`src/rtl/multi_lfo_core_if.sv`:
```
// multi_lfo_core_if: per-channel config write port and sample stream of the multi-channel LFO
// Signals: cfg_we/cfg_ch/cfg_inc/cfg_shape/cfg_depth/cfg_en (config write, host -> core),
//          out_valid/out_ch/out_data (sample stream, core -> host), out_ready (host -> core),
//          overrun (sticky tick-during-frame flag, core -> host).
// Modports: master = host / DAC side, slave = LFO core.
interface multi_lfo_core_if #(
  parameter int NCH = 2,
  parameter int PHASE_W = 24,
  parameter int DATA_W = 12,
  parameter int CH_W = (NCH > 1) ? $clog2(NCH) : 1
);
  logic cfg_we;
  logic [CH_W-1:0] cfg_ch;
  logic [PHASE_W-1:0] cfg_inc;
  logic [2:0] cfg_shape;
  logic [2:0] cfg_depth;
  logic cfg_en;
  logic out_valid;
  logic out_ready;
  logic [CH_W-1:0] out_ch;
  logic [DATA_W-1:0] out_data;
  logic overrun;
  modport master (
    output cfg_we, cfg_ch, cfg_inc, cfg_shape, cfg_depth, cfg_en, out_ready,
    input out_valid, out_ch, out_data, overrun
  );
  modport slave (
    input cfg_we, cfg_ch, cfg_inc, cfg_shape, cfg_depth, cfg_en, out_ready,
    output out_valid, out_ch, out_data, overrun
  );
endinterface

```
`src/rtl/multi_lfo_core.sv`:
```
// multi_lfo_core: NCH-channel LFO engine streaming one sample per channel per tick
// Ports: clk, reset_n (async active-low), tick (sample strobe), sync (zero all phases),
//        bus (multi_lfo_core_if.slave: config write port, valid/ready sample stream, overrun).
// Optional feature: define LFO_SAMPLE_HOLD_EN to build the LFSR-driven sample&hold shape (4);
// without it shape 4 outputs midscale like the reserved shapes.
module multi_lfo_core #(
  parameter int NCH = 2,
  parameter int PHASE_W = 24,
  parameter int DATA_W = 12
) (
  input logic clk,
  input logic reset_n,
  input logic tick,
  input logic sync,
  multi_lfo_core_if.slave bus
);
  localparam int CH_W = (NCH > 1) ? $clog2(NCH) : 1;
  localparam logic [DATA_W-1:0] MID = {1'b1, {(DATA_W-1){1'b0}}};
  typedef enum logic [1:0] {IDLE, CALC, PRESENT} state_t;
  state_t r_state, w_state_nxt;
  logic [CH_W-1:0] r_ch, w_ch_nxt;
  logic [PHASE_W-1:0] r_phase [NCH];
  logic [PHASE_W-1:0] r_inc [NCH];
  logic [2:0] r_shape [NCH];
  logic [2:0] r_depth [NCH];
  logic r_en [NCH];
  logic [DATA_W-1:0] r_out_data;
  logic [CH_W-1:0] r_out_ch;
  logic r_overrun;
  logic w_fire, w_last;
  logic [PHASE_W-1:0] w_phase_nxt;
  logic [DATA_W-1:0] w_p, w_tri, w_raw, w_hold, w_sample;
  logic signed [DATA_W-1:0] w_sgn, w_shf;
  assign bus.out_valid = (r_state == PRESENT);
  assign bus.out_ch = r_out_ch;
  assign bus.out_data = r_out_data;
  assign bus.overrun = r_overrun;
  assign w_fire = (r_state == PRESENT) && bus.out_ready;
  assign w_last = (r_ch == CH_W'(NCH - 1));
  assign w_phase_nxt = r_phase[r_ch] + r_inc[r_ch];
  always_ff @(posedge clk or negedge reset_n)
    if (!reset_n) begin
      r_state <= IDLE;
      r_ch <= '0;
    end else begin
      r_state <= w_state_nxt;
      r_ch <= w_ch_nxt;
    end
  always_comb begin
    w_state_nxt = r_state;
    w_ch_nxt = r_ch;
    unique case (r_state)
      IDLE: begin
        w_state_nxt = tick ? CALC : IDLE;
        w_ch_nxt = tick ? '0 : r_ch;
      end
      CALC: w_state_nxt = PRESENT;
      PRESENT: begin
        w_state_nxt = !w_fire ? PRESENT : w_last ? IDLE : CALC;
        w_ch_nxt = (w_fire && !w_last) ? r_ch + CH_W'(1) : r_ch;
      end
      default: w_state_nxt = IDLE;
    endcase
  end
  // Raw shape, then depth: flip MSB to two's complement, arithmetic shift, flip back.
  always_comb begin
    w_p = r_phase[r_ch][PHASE_W-1 -: DATA_W];
    w_tri = {w_p[DATA_W-1] ? ~w_p[DATA_W-2:0] : w_p[DATA_W-2:0], 1'b0};
    w_raw = r_shape[r_ch] == 3'd0 ? w_p :
            r_shape[r_ch] == 3'd1 ? ~w_p :
            r_shape[r_ch] == 3'd2 ? w_tri :
            r_shape[r_ch] == 3'd3 ? {DATA_W{w_p[DATA_W-1]}} :
            r_shape[r_ch] == 3'd4 ? w_hold : MID;
    w_sgn = {~w_raw[DATA_W-1], w_raw[DATA_W-2:0]};
    w_shf = w_sgn >>> r_depth[r_ch];
    w_sample = r_en[r_ch] ? {~w_shf[DATA_W-1], w_shf[DATA_W-2:0]} : MID;
  end
  always_ff @(posedge clk or negedge reset_n)
    if (!reset_n) begin
      for (int i = 0; i < NCH; i++) begin
        r_phase[i] <= '0;
        r_inc[i] <= '0;
        r_shape[i] <= '0;
        r_depth[i] <= '0;
        r_en[i] <= 1'b0;
      end
      r_out_data <= MID;
      r_out_ch <= '0;
      r_overrun <= 1'b0;
    end else begin
      if (bus.cfg_we && int'(bus.cfg_ch) < NCH) begin
        r_inc[bus.cfg_ch] <= bus.cfg_inc;
        r_shape[bus.cfg_ch] <= bus.cfg_shape;
        r_depth[bus.cfg_ch] <= bus.cfg_depth;
        r_en[bus.cfg_ch] <= bus.cfg_en;
      end
      if (tick && r_state != IDLE)
        r_overrun <= 1'b1;
      if (r_state == CALC) begin
        r_out_data <= w_sample;
        r_out_ch <= r_ch;
      end
      // sync wins over a same-cycle phase advance.
      if (sync)
        for (int i = 0; i < NCH; i++) r_phase[i] <= '0;
      else if (w_fire && r_en[r_ch])
        r_phase[r_ch] <= w_phase_nxt;
    end
`ifdef LFO_SAMPLE_HOLD_EN
  logic [15:0] r_lfsr;
  logic [DATA_W-1:0] r_hold [NCH];
  logic w_wrap;
  // Unsigned add overflowed exactly when the truncated sum is below the old phase.
  assign w_wrap = w_phase_nxt < r_phase[r_ch];
  assign w_hold = r_hold[r_ch];
  always_ff @(posedge clk or negedge reset_n)
    if (!reset_n) begin
      r_lfsr <= '1;
      for (int i = 0; i < NCH; i++) r_hold[i] <= MID;
    end else begin
      r_lfsr <= {r_lfsr[14:0], r_lfsr[15] ^ r_lfsr[14] ^ r_lfsr[12] ^ r_lfsr[3]};
      if (w_fire && !sync && r_en[r_ch] && w_wrap && r_shape[r_ch] == 3'd4)
        r_hold[r_ch] <= r_lfsr[DATA_W-1:0];
    end
`else
  assign w_hold = MID;
`endif
endmodule

```
`src/flat_wrapper.sv`:
```
// flat-port wrapper written by rule: the top's interface ports become plain ports
module multi_lfo_core_flat 
#(
  parameter int NCH = 2,
  parameter int PHASE_W = 24,
  parameter int DATA_W = 12
)
  (clk, reset_n, tick, sync, bus_cfg_we, bus_cfg_ch, bus_cfg_inc, bus_cfg_shape, bus_cfg_depth, bus_cfg_en, bus_out_ready, bus_out_valid, bus_out_ch, bus_out_data, bus_overrun);
  multi_lfo_core_if #(.NCH(NCH), .PHASE_W(PHASE_W), .DATA_W(DATA_W)) bus_i ();
  input logic clk;
  input logic reset_n;
  input logic tick;
  input logic sync;
  input wire logic [$bits(bus_i.cfg_we)-1:0] bus_cfg_we;
  input wire logic [$bits(bus_i.cfg_ch)-1:0] bus_cfg_ch;
  input wire logic [$bits(bus_i.cfg_inc)-1:0] bus_cfg_inc;
  input wire logic [$bits(bus_i.cfg_shape)-1:0] bus_cfg_shape;
  input wire logic [$bits(bus_i.cfg_depth)-1:0] bus_cfg_depth;
  input wire logic [$bits(bus_i.cfg_en)-1:0] bus_cfg_en;
  input wire logic [$bits(bus_i.out_ready)-1:0] bus_out_ready;
  output wire logic [$bits(bus_i.out_valid)-1:0] bus_out_valid;
  output wire logic [$bits(bus_i.out_ch)-1:0] bus_out_ch;
  output wire logic [$bits(bus_i.out_data)-1:0] bus_out_data;
  output wire logic [$bits(bus_i.overrun)-1:0] bus_overrun;
  assign bus_i.cfg_we = bus_cfg_we;
  assign bus_i.cfg_ch = bus_cfg_ch;
  assign bus_i.cfg_inc = bus_cfg_inc;
  assign bus_i.cfg_shape = bus_cfg_shape;
  assign bus_i.cfg_depth = bus_cfg_depth;
  assign bus_i.cfg_en = bus_cfg_en;
  assign bus_i.out_ready = bus_out_ready;
  assign bus_out_valid = bus_i.out_valid;
  assign bus_out_ch = bus_i.out_ch;
  assign bus_out_data = bus_i.out_data;
  assign bus_overrun = bus_i.overrun;
  multi_lfo_core #(.NCH(NCH), .PHASE_W(PHASE_W), .DATA_W(DATA_W)) u_core (.clk(clk), .reset_n(reset_n), .tick(tick), .sync(sync), .bus(bus_i));
endmodule
```
`config.mk`:
```
export PLATFORM = asap7
export DESIGN_NAME = multi_lfo_core_flat
export DESIGN_NICKNAME = d
export VERILOG_FILES = /design/src/rtl/multi_lfo_core_if.sv /design/src/rtl/multi_lfo_core.sv /design/src/flat_wrapper.sv
export SDC_FILE = /design/constraint.sdc
export NUM_CORES = 1
export LEC_CHECK = 0
export ABC_AREA = 1
export BUFFER_PORTS_ARGS = -buffer_cell BUFx2_ASAP7_75t_R
export CAP_MARGIN = 20
export CORE_ASPECT_RATIO = 1.2
export CORE_MARGIN = 1.5
export CORE_UTILIZATION = 50
export CORNER = BC
export CTS_CLUSTER_DIAMETER = 10
export DETAILED_ROUTE_END_ITERATION = 8
export HOLD_SLACK_MARGIN = 12.0
export PLACE_DENSITY = 0.69
export SLEW_MARGIN = 20
export SYNTH_ARGS = -nofsm -noshare
export SYNTH_HDL_FRONTEND = slang
export SYNTH_SLANG_ARGS = --single-unit
export TNS_END_PERCENT = 50
```
`constraint.sdc`:
```
# times in ps, capacitances in fF
create_clock -name clk -period 800 [get_ports clk]
set_clock_uncertainty 5 [all_clocks]
set_input_delay 160 -clock clk [delete_from_list [all_inputs] [get_ports clk]]
set_output_delay 160 -clock clk [all_outputs]
set_load 3 [all_outputs]
```
==> impl_metrics.toml, run 1 <==
[clocking]
tritoncts = "built"
clk_pin_slew_ps = 12
cts_buffers = 17
clock_sinks = 127
htree_num_levels = 4
clk_latency_ps = 65
ctsResizeCount = 0
ctsHoldBuffers = 0
cts_root_buffer = "BUFx4"
postCtsSetupRepairBufs = 0
cts_buffer_depth = 2

[synth]
syn_area_um2 = 141.5
synth_cells = 1082
synth_comb_area_leader = "compound AO/OA/AOI/OAI gates"
ys_async_sr_fraction = 1.000
synthTopCellsByArea = "DFFASRHQNx1 (34%), OAI21x1 (11%), NAND2x1 (11%), NOR2x1 (8.1%), AOI21x1 (5.5%)"
ys.flop_type = "DFFASRHQNx1"
synth_warnings = 1
yosysSeqAreaShare = 0.3403
ys_seq_elements = 127
synth-adder-area-share = 0.001443
synth.avg_cell_area_um2 = 0.1307
synth.top_cell.area_share = 0.3403
yosys.cell_types.count = 34
synth.most_common_cell = "NAND2x1"
synth-simple-area-share = 0.2430
synth-compound-area-share = 0.2699
synth_xor_area_frac = 0.07153
synthTopCellsByCount = "NAND2x1 (170), OAI21x1 (134), INVx1 (132)"
synth_top_area_cell = "DFFASRHQNx1"

[floorplanning]
ioPinCount = 53
initial_utilization = 0.5099
dieWidth_um = 18.35
core_area_um2 = 277.4
die-area_um2 = 393.2
chipHeight_um = 21.43
rows = 67

[sta]
grt_setup_unrepaired = "false"
setup_viol = 0
finalCritPeriodShare = 0.4964
tightest_slew_ps = 218.3
setup-tns-final_ps = 0
period_needed_ps = 397.1
fmax_mhz = 2518
slew_headroom = 0.3179
setup_ws_ps = 402.9
maxSlewViolCount = 0
hold_viol_final = 0

[power_and_ir_drop]
p_leak_nw = 82.58
pwr-share-seq = 0.171
combinationalPowerShare = 0.655
pwr-share-clk = 0.174
power_density_nw_per_um2 = 9954
switching_share = 0.5031
p_switching_mw = 0.7845
intPower_mw = 0.7747
total_power_mw = 1.559
peakVddDrop_uv = 3110

[route]
drtPass1Iterations = 4
first_iter_violations = 173
wl_m4_um = 213
wl_per_cell_um = 1.970
drcViolationCount = 0
m2_length_mm = 1.031
wl_mm = 2.733
drtAntennaViolNets = 0
top_layer_used = "M5"
viasPerCell = 6.713
m3_length_mm = 1.434
vias = 9311

[critical_path]
slowest_delay_ps = 48
rrSetupSlack_ps = 403
r2r_start = "u_core.r_ch"
required_ps = 841
crit_path_end_kind = "register"
crit_path_top_delay_cell = "BUFx6f"
critPathArrivalTime_ps = 438
path_cells = "BUFx3 > BUFx6f > NAND2x1 > OAI21x1 > XOR2x2 > NAND2x1 > NOR2x1 > INVx1 > NOR2x1 > INVx1 > AOI21x1 > OAI21x1 > NAND2x1 > OAI21x1"
worst-path-buf-inv = 4
cp_top_family = "buffers and inverters"
startpoint_type = "register"
crit_type = "reg -> reg"
reg2reg_to = "u_core.r_phase[21]"
crit_fanout = 65
r2r_cells = 14

[worst_hold_path]
whs_endpoint = "u_core.r_phase[25]"
min_path_cells = 1
min-delay-start = "u_core.r_phase[25]"
hold_class = "reg -> reg"

[global_route]
grt_max_degree = 66
grt_pass1_wl_mm = 4.422
grt_usage = 0.08614
grt_pass1_vias = 8816
grt_overflow_total = 0

[final_layout]
nFillCells = 1555
regArea_um2 = 48.14
final_util = 0.5646
synthToLayoutAreaGrowth_pct = 10.74
drive_gt1_frac = 0.1875
nets = 1279
fin_cells = 1387
num_antenna_cells = 0
multi_input_area_um2 = 82.95

[placement]
numPortBuffers = 52
dp_slack_ps = 422.4
place_inst = 1355
gp_congestion = 0.5859
dp_hpwl_mm = 2.082

[run_status]
status = "finished, final reports clean"

[job]
cap_violations = 0
==> kinds of logic after synthesis <==
family,count (synthesis)
flops,127
buf+inv,178
simple gates,371
xor+xnor,63
compound gates,341
other cells,1
fa+ha+maj,1
==> cell type report <==
class | count | share of cell area
tie | 127 | 0.03546
tap | 134 | 0.02494
timing repair buffer | 56 | 0.02839
inverter | 135 | 0.03825
clock buffer | 20 | 0.02597
clock inverter | 12 | 0.01015
multi-input combinational | 776 | 0.5295
sequential | 127 | 0.3073
==> per-stage QoR <==
step / hold WS (ps) / cell area [um^2]
floorplan: 31.71 / 147.0
global placement: 34.10 / 150.7
detailed placement: 33.50 / 151.0
CTS: 33.71 / 156.6
global route: 34.69 / 156.6
finish: 34.32 / 156.6
==> worst max-delay path by stage <==
| stage | cells past startpoint | slack [ps] | endpoint | startpoint |
|---|---|---|---|---|
| global route | 14 | 392 | u_core.r_phase[45] | u_core.r_ch |
| finish | 14 | 403 | u_core.r_phase[21] | u_core.r_ch |
| detailed placement | 15 | 422 | u_core.r_phase[20] | u_core.r_ch |
| CTS | 15 | 420 | u_core.r_phase[44] | u_core.r_ch |
| floorplan | 17 | 487 | u_core.r_phase[20] | u_core.r_ch |
| global placement | 13 | 422 | u_core.r_phase[13] | u_core.r_ch |
==> flip-flops by register name, summed over array words and instances, names as in the netlist <==
| register | flops |
|---|---|
| u_core.r_inc | 48 |
| u_core.r_phase | 48 |
| u_core.bus.out_data | 12 |
| u_core.r_depth | 6 |
| u_core.r_shape | 6 |
| u_core.r_en | 2 |
| u_core.r_state | 2 |
| u_core.bus.out_ch | 1 |
| u_core.bus.overrun | 1 |
| u_core.r_ch | 1 |
==> per-layer routing <==
metal	GRT usage	up-vias
M1	-	3674
M2	0.1948	5183
M3	0.1857	407
M4	0.01881	47
M5	0.01688	0
M6	0	0
M7	0	-
==> cell usage in the layout, fill, tap and decap left out, drive strengths merged, types with 11 or more instances in the layout <==
cell       count
NAND2        173
INV          145
NOR2         135
OAI21        134
DFFASRHQN    127
TIEHI        127
BUF           76
AOI21         67
AO21          66
XOR2          41
OA21          36
AND2          22
XNOR2         22
AO22          18
OAI22         15
OR2           13
NAND3         11
==> power groups by stage <==
stage	registers, mW	logic, mW	clock network, mW
2_1_floorplan	0.266	0.944	0
3_3_place_gp	0.271	1.02	0
3_5_place_dp	0.271	1.02	0
4_1_cts	0.267	1.02	0.274
5_1_grt	0.270	1.07	0.280
6_report	0.267	1.02	0.271
No activity file was read; power rests on OpenSTA's default activity.
==> run 2, diff against run 1 <==
- PLACE_DENSITY: 0.69 -> 0.72
- clock period: 800 -> 360 ps (I/O delays scaled with it)
==> run 2 against run 1 <==
Wire length fell by 1.4%. Count of clock-buffer cells in the layout rose by 3. Critical path depth fell by 1. Maximum frequency rose by 18%. Via count rose by 0.91%. Worst setup slack got worse by 380 ps. Die area did not move. Sequential power rose by 120%. First-iteration DRC count rose by 5.2%. Cell count rose by 1.2%. Critical endpoint is now u_core.r_phase[13]. Largest cell class unchanged.
==> impl_metrics.toml, run 2 (synthesis results as in run 1) <==
[sta]
maxSlewViolCount = 0
tightest_slew_ps = 214.8
setup_viol = 0
fmax_mhz = 2973
slew_headroom = 0.3286
setup-tns-final_ps = 0
hold_viol_final = 0
grt_setup_unrepaired = "false"
finalCritPeriodShare = 0.9344
period_needed_ps = 336.4

[global_route]
grt_pass1_vias = 8824
m4_usage = 0.01754
use_m2 = 0.1898
busiest_layer = "M2"
grt_pass1_wl_mm = 4.401
use_m3 = 0.1872
grt_usage = 0.08545
grt_overflow_total = 0
grt_max_degree = 65

[floorplanning]
initial_utilization = 0.5099
core_area_um2 = 277.4
dieWidth_um = 18.35
ioPinCount = 53
rows = 67
die-area_um2 = 393.2
chipHeight_um = 21.43

[critical_path]
crit_fanout = 23
startpoint_type = "register"
critPathArrivalTime_ps = 376
required_ps = 400
crit_type = "reg -> reg"
crit_path_end_kind = "register"

[route]
viasPerCell = 6.697
drtPass1Iterations = 4
wl_per_cell_um = 1.922
m2_length_mm = 1.009
wl_mm = 2.696
m3_length_mm = 1.446
drtAntennaViolNets = 0
vias = 9396
wl_m4_um = 187
drcViolationCount = 0
first_iter_violations = 182

[job]
cap_violations = 0

[clocking]
clk_latency_ps = 63
postCtsSetupRepairBufs = 0
tritoncts = "built"
cts_buffers = 17
clock_sinks = 127
ctsResizeCount = 0
cts_buffer_depth = 2
clk_pin_slew_ps = 12
cts_root_buffer = "BUFx4"
htree_num_levels = 4
ctsHoldBuffers = 0

[power_and_ir_drop]
total_power_mw = 3.448
peakVddDrop_uv = 8106
p_leak_nw = 83.82
power_density_nw_per_um2 = 21910

[final_layout]
nets = 1296
drive_gt1_frac = 0.1978
num_antenna_cells = 0
synthToLayoutAreaGrowth_pct = 11.28
final_common_cell = "NAND2x1"
final_cell_mix = "NAND2x1 (169), OAI21x1 (134), INVx1 (132)"

[placement]
numPortBuffers = 52
dp_hpwl_mm = 2.159
gp_congestion = 0.5847

[worst_hold_path]
hold_class = "in -> async"

[run_status]
status = "finished, final reports clean"
==> run 2: worst max-delay path: stages (launching register included) <==
cell	delay, ps
DFFASRHQNx1	50
BUFx6f	26
BUFx6f	23
NAND2x1	24
OAI21x1	21
XNOR2x2	31
NOR2x1	16
NAND2x1	17
INVx1	12
NAND2x1	11
NOR2x1	15
NOR2x1	12
XOR2x2	24
OAI22x1	9
==> run 2: routing by layer <==
metal,share of wire,up-vias
M7,0,-
M6,0,0
M5,0.019,0
M4,0.069,45
M3,0.54,375
M2,0.37,5268
M1,-,3708
==> run 2: final cells by class <==
cell class / instances / area (um^2)
Clock buffer: 23 / 4.272
Clock inverter: 8 / 0.6561
Fill cell: 1527 / 120.0
Inverter: 135 / 5.992
Multi-Input combinational cell: 776 / 82.95
Sequential cell: 127 / 48.14
Tap cell: 134 / 3.907
Tie cell: 127 / 5.555
Timing Repair Buffer: 73 / 5.934
==> run 2: metrics by stage <==
stage / worst slack (ps) / cells / utilization / hold WS (ps) / cell area (um^2)
5_1_grt: 12.78 / 1403 / 0.5674 / 14.33 / 157.4
2_1_floorplan: 47.22 / 1208 / - / 31.71 / 147.0
4_1_cts: 28.20 / 1403 / 0.5674 / 14.23 / 157.4
3_3_place_gp: 33.57 / 1372 / 0.5496 / 32.77 / 152.5
3_5_place_dp: 30.67 / 1372 / 0.5496 / 33.40 / 152.5
6_report: 23.61 / 1403 / 0.5674 / 10.38 / 157.4
==> run 2: final timing paths <==
path / start / to / slack [ps] / cells past startpoint
worst max-delay path: u_core.r_ch / u_core.r_phase[13] / 24 / 13
worst min-delay path: reset_n / u_core.r_inc[36] / 10 / 1
worst max register to register: u_core.r_ch / u_core.r_phase[13] / 24 / 13
worst min register to register: u_core.r_phase[25] / u_core.r_phase[25] / 34 / 1
max in group asynchronous: reset_n / u_core.bus.out_data[11] / 229 / 1
min in group clk: bus_cfg_inc[5] / u_core.r_inc[5] / 17 / 2
==> run 2: power by group <==
group          switching, mW  internal [mW]  total [mW]  leakage [nW]
logic                   1.42          0.874        2.29          65.3
clock network          0.223          0.337       0.560          4.45
registers             0.0714          0.526       0.597          14.0
total                   1.71           1.74        3.45          83.8
==> run 3, diff against run 2 <==
- PLACE_DENSITY: 0.72 -> 0.69
- clock period: 360 -> 395 ps (I/O delays scaled with it)
==> run 3 against run 2 <==
Worst setup slack improved by 18 ps. Die area did not move. Worst hold slack improved by 13 ps. Sequential cell count did not move. Utilization barely moved. Non-clock buffer count fell by 8. Total power fell by 8.5%. First-iteration DRC count fell by 14%. Largest power group unchanged. Highest routed layer unchanged.
==> impl_metrics.toml, run 3 (synthesis results as in run 1) <==
[final_layout]
nets = 1288
synthToLayoutAreaGrowth_pct = 11.19
drive_gt1_frac = 0.1933
final_common_cell = "NAND2x1"
multi_input_area_um2 = 82.95
fin_cells = 1396
final_cell_mix = "NAND2x1 (169), OAI21x1 (134), INVx1 (132)"
stdcell_area_um2 = 157.3
num_antenna_cells = 0
regArea_um2 = 48.14
nFillCells = 1513

[route]
wl_m4_um = 178
drcViolationCount = 0
wl_mm = 2.755
first_iter_violations = 156
drtAntennaViolNets = 0
m2_length_mm = 1.043
m3_length_mm = 1.483
vias = 9439
wl_per_cell_um = 1.973
viasPerCell = 6.761
drtPass1Iterations = 4

[clocking]
cts_buffers = 17
ctsHoldBuffers = 0
clock_sinks = 127
cts_buffer_depth = 2
tritoncts = "built"
clk_latency_ps = 64
htree_num_levels = 4
cts_root_buffer = "BUFx4"
postCtsSetupRepairBufs = 0
ctsResizeCount = 0
clk_pin_slew_ps = 14

[critical_path]
crit_path_end_kind = "register"
rrSetupSlack_ps = 41
cp_top_family = "simple AND/OR/NAND/NOR gates"
startpoint_type = "register"
crit_path_top_delay_cell = "DFFASRHQNx1"
path_cells = "BUFx6f > BUFx6f > NAND2x1 > OAI21x1 > XOR2x2 > NAND2x1 > NOR2x1 > NAND3x1 > NAND2x1 > NAND2x1 > NAND3x1 > NAND2x1 > OAI21x1"
cp_common_cell = "NAND2x1"
r2r_start = "u_core.r_ch"
worst-path-buf-inv = 2
r2r_cells = 13
crit_type = "reg -> reg"
path_depth = 13
required_ps = 436
crit_fanout = 33
critPathArrivalTime_ps = 394
slowest_delay_ps = 53
crit_start = "u_core.r_ch"

[power_and_ir_drop]
power_density_nw_per_um2 = 20060
combinationalPowerShare = 0.660
p_switching_mw = 1.594
switching_share = 0.5052
total_power_mw = 3.155
pwr-share-clk = 0.168
peakVddDrop_uv = 5556
intPower_mw = 1.561
pwr-share-seq = 0.172
p_leak_nw = 83.21

[sta]
period_needed_ps = 353.6
finalCritPeriodShare = 0.8951
setup-tns-final_ps = 0
whs_ps = 23.44
slew_headroom = 0.4458
setup_viol = 0
grt_setup_unrepaired = "false"
hold_viol_final = 0
tightest_slew_ps = 177.3
maxSlewViolCount = 0
fmax_mhz = 2828

[floorplanning]
chipHeight_um = 21.43
die-area_um2 = 393.2
core_area_um2 = 277.4
initial_utilization = 0.5099
rows = 67
dieWidth_um = 18.35
ioPinCount = 53

[global_route]
grt_usage = 0.08704
grt_overflow_total = 0
grt_pass1_vias = 8768
grt_pass1_wl_mm = 4.430
grt_max_degree = 67

[placement]
gp_congestion = 0.5661
placed_cell_area_um2 = 151.8
numPortBuffers = 52
dp_hpwl_mm = 2.199
place_inst = 1364

[job]
cap_violations = 0

[run_status]
status = "finished, final reports clean"

[worst_hold_path]
min-delay-start = "bus_cfg_inc[12]"
min_path_cells = 2
hold_class = "in -> reg"
==> run 3: cell types whose count changed in the layout (fill, tap and decap cells not counted), sizes merged <==
cell / delta
BUF: -11
CKINVDC: +2
INV: +2
==> run 3: worst paths after layout <==
path | endpoint
max in group asynchronous | u_core.bus.out_data[2]
hold reg to reg | u_core.r_phase[25]
setup / recovery | u_core.r_phase[44]
hold / removal | u_core.r_inc[12]
min in group asynchronous | u_core.r_inc[34]
setup reg to reg | u_core.r_phase[44]
==> run 3: stage by stage <==
| stage | worst slack, ps | utilization |
|---|---|---|
| floorplan | 82.22 | - |
| global placement | 60.46 | 0.5471 |
| detailed placement | 56.87 | 0.5471 |
| CTS | 55.24 | 0.5670 |
| global route | 34.63 | 0.5670 |
| finish | 41.45 | 0.5670 |
==> run 3: power by group through the flow <==
| stage | clock, mW | combinational [mW] | sequential (mW) |
|---|---|---|---|
| global route | 0.550 | 2.17 | 0.549 |
| global placement | 0 | 2.07 | 0.552 |
| floorplan | 0 | 1.91 | 0.539 |
| finish | 0.529 | 2.08 | 0.544 |
| detailed placement | 0 | 2.08 | 0.552 |
| CTS | 0.534 | 2.09 | 0.544 |
==> run 3: final cells by class <==
cell class / count / share of cell area
inverter: 135 / 0.03810
clock buffer: 20 / 0.02484
timing repair buffer: 65 / 0.03328
tap: 134 / 0.02484
sequential: 127 / 0.3061
multi-input combinational: 776 / 0.5273
clock inverter: 12 / 0.01020
tie: 127 / 0.03532
==> run 3: layer usage <==
| layer | part of all wire | GRT usage |
|---|---|---|
| M2 | 0.38 | 0.1914 |
| M3 | 0.54 | 0.1927 |
| M4 | 0.065 | 0.01773 |
| M5 | 0.018 | 0.01769 |
| M6 | 0 | 0 |
| M7 | 0 | 0 |
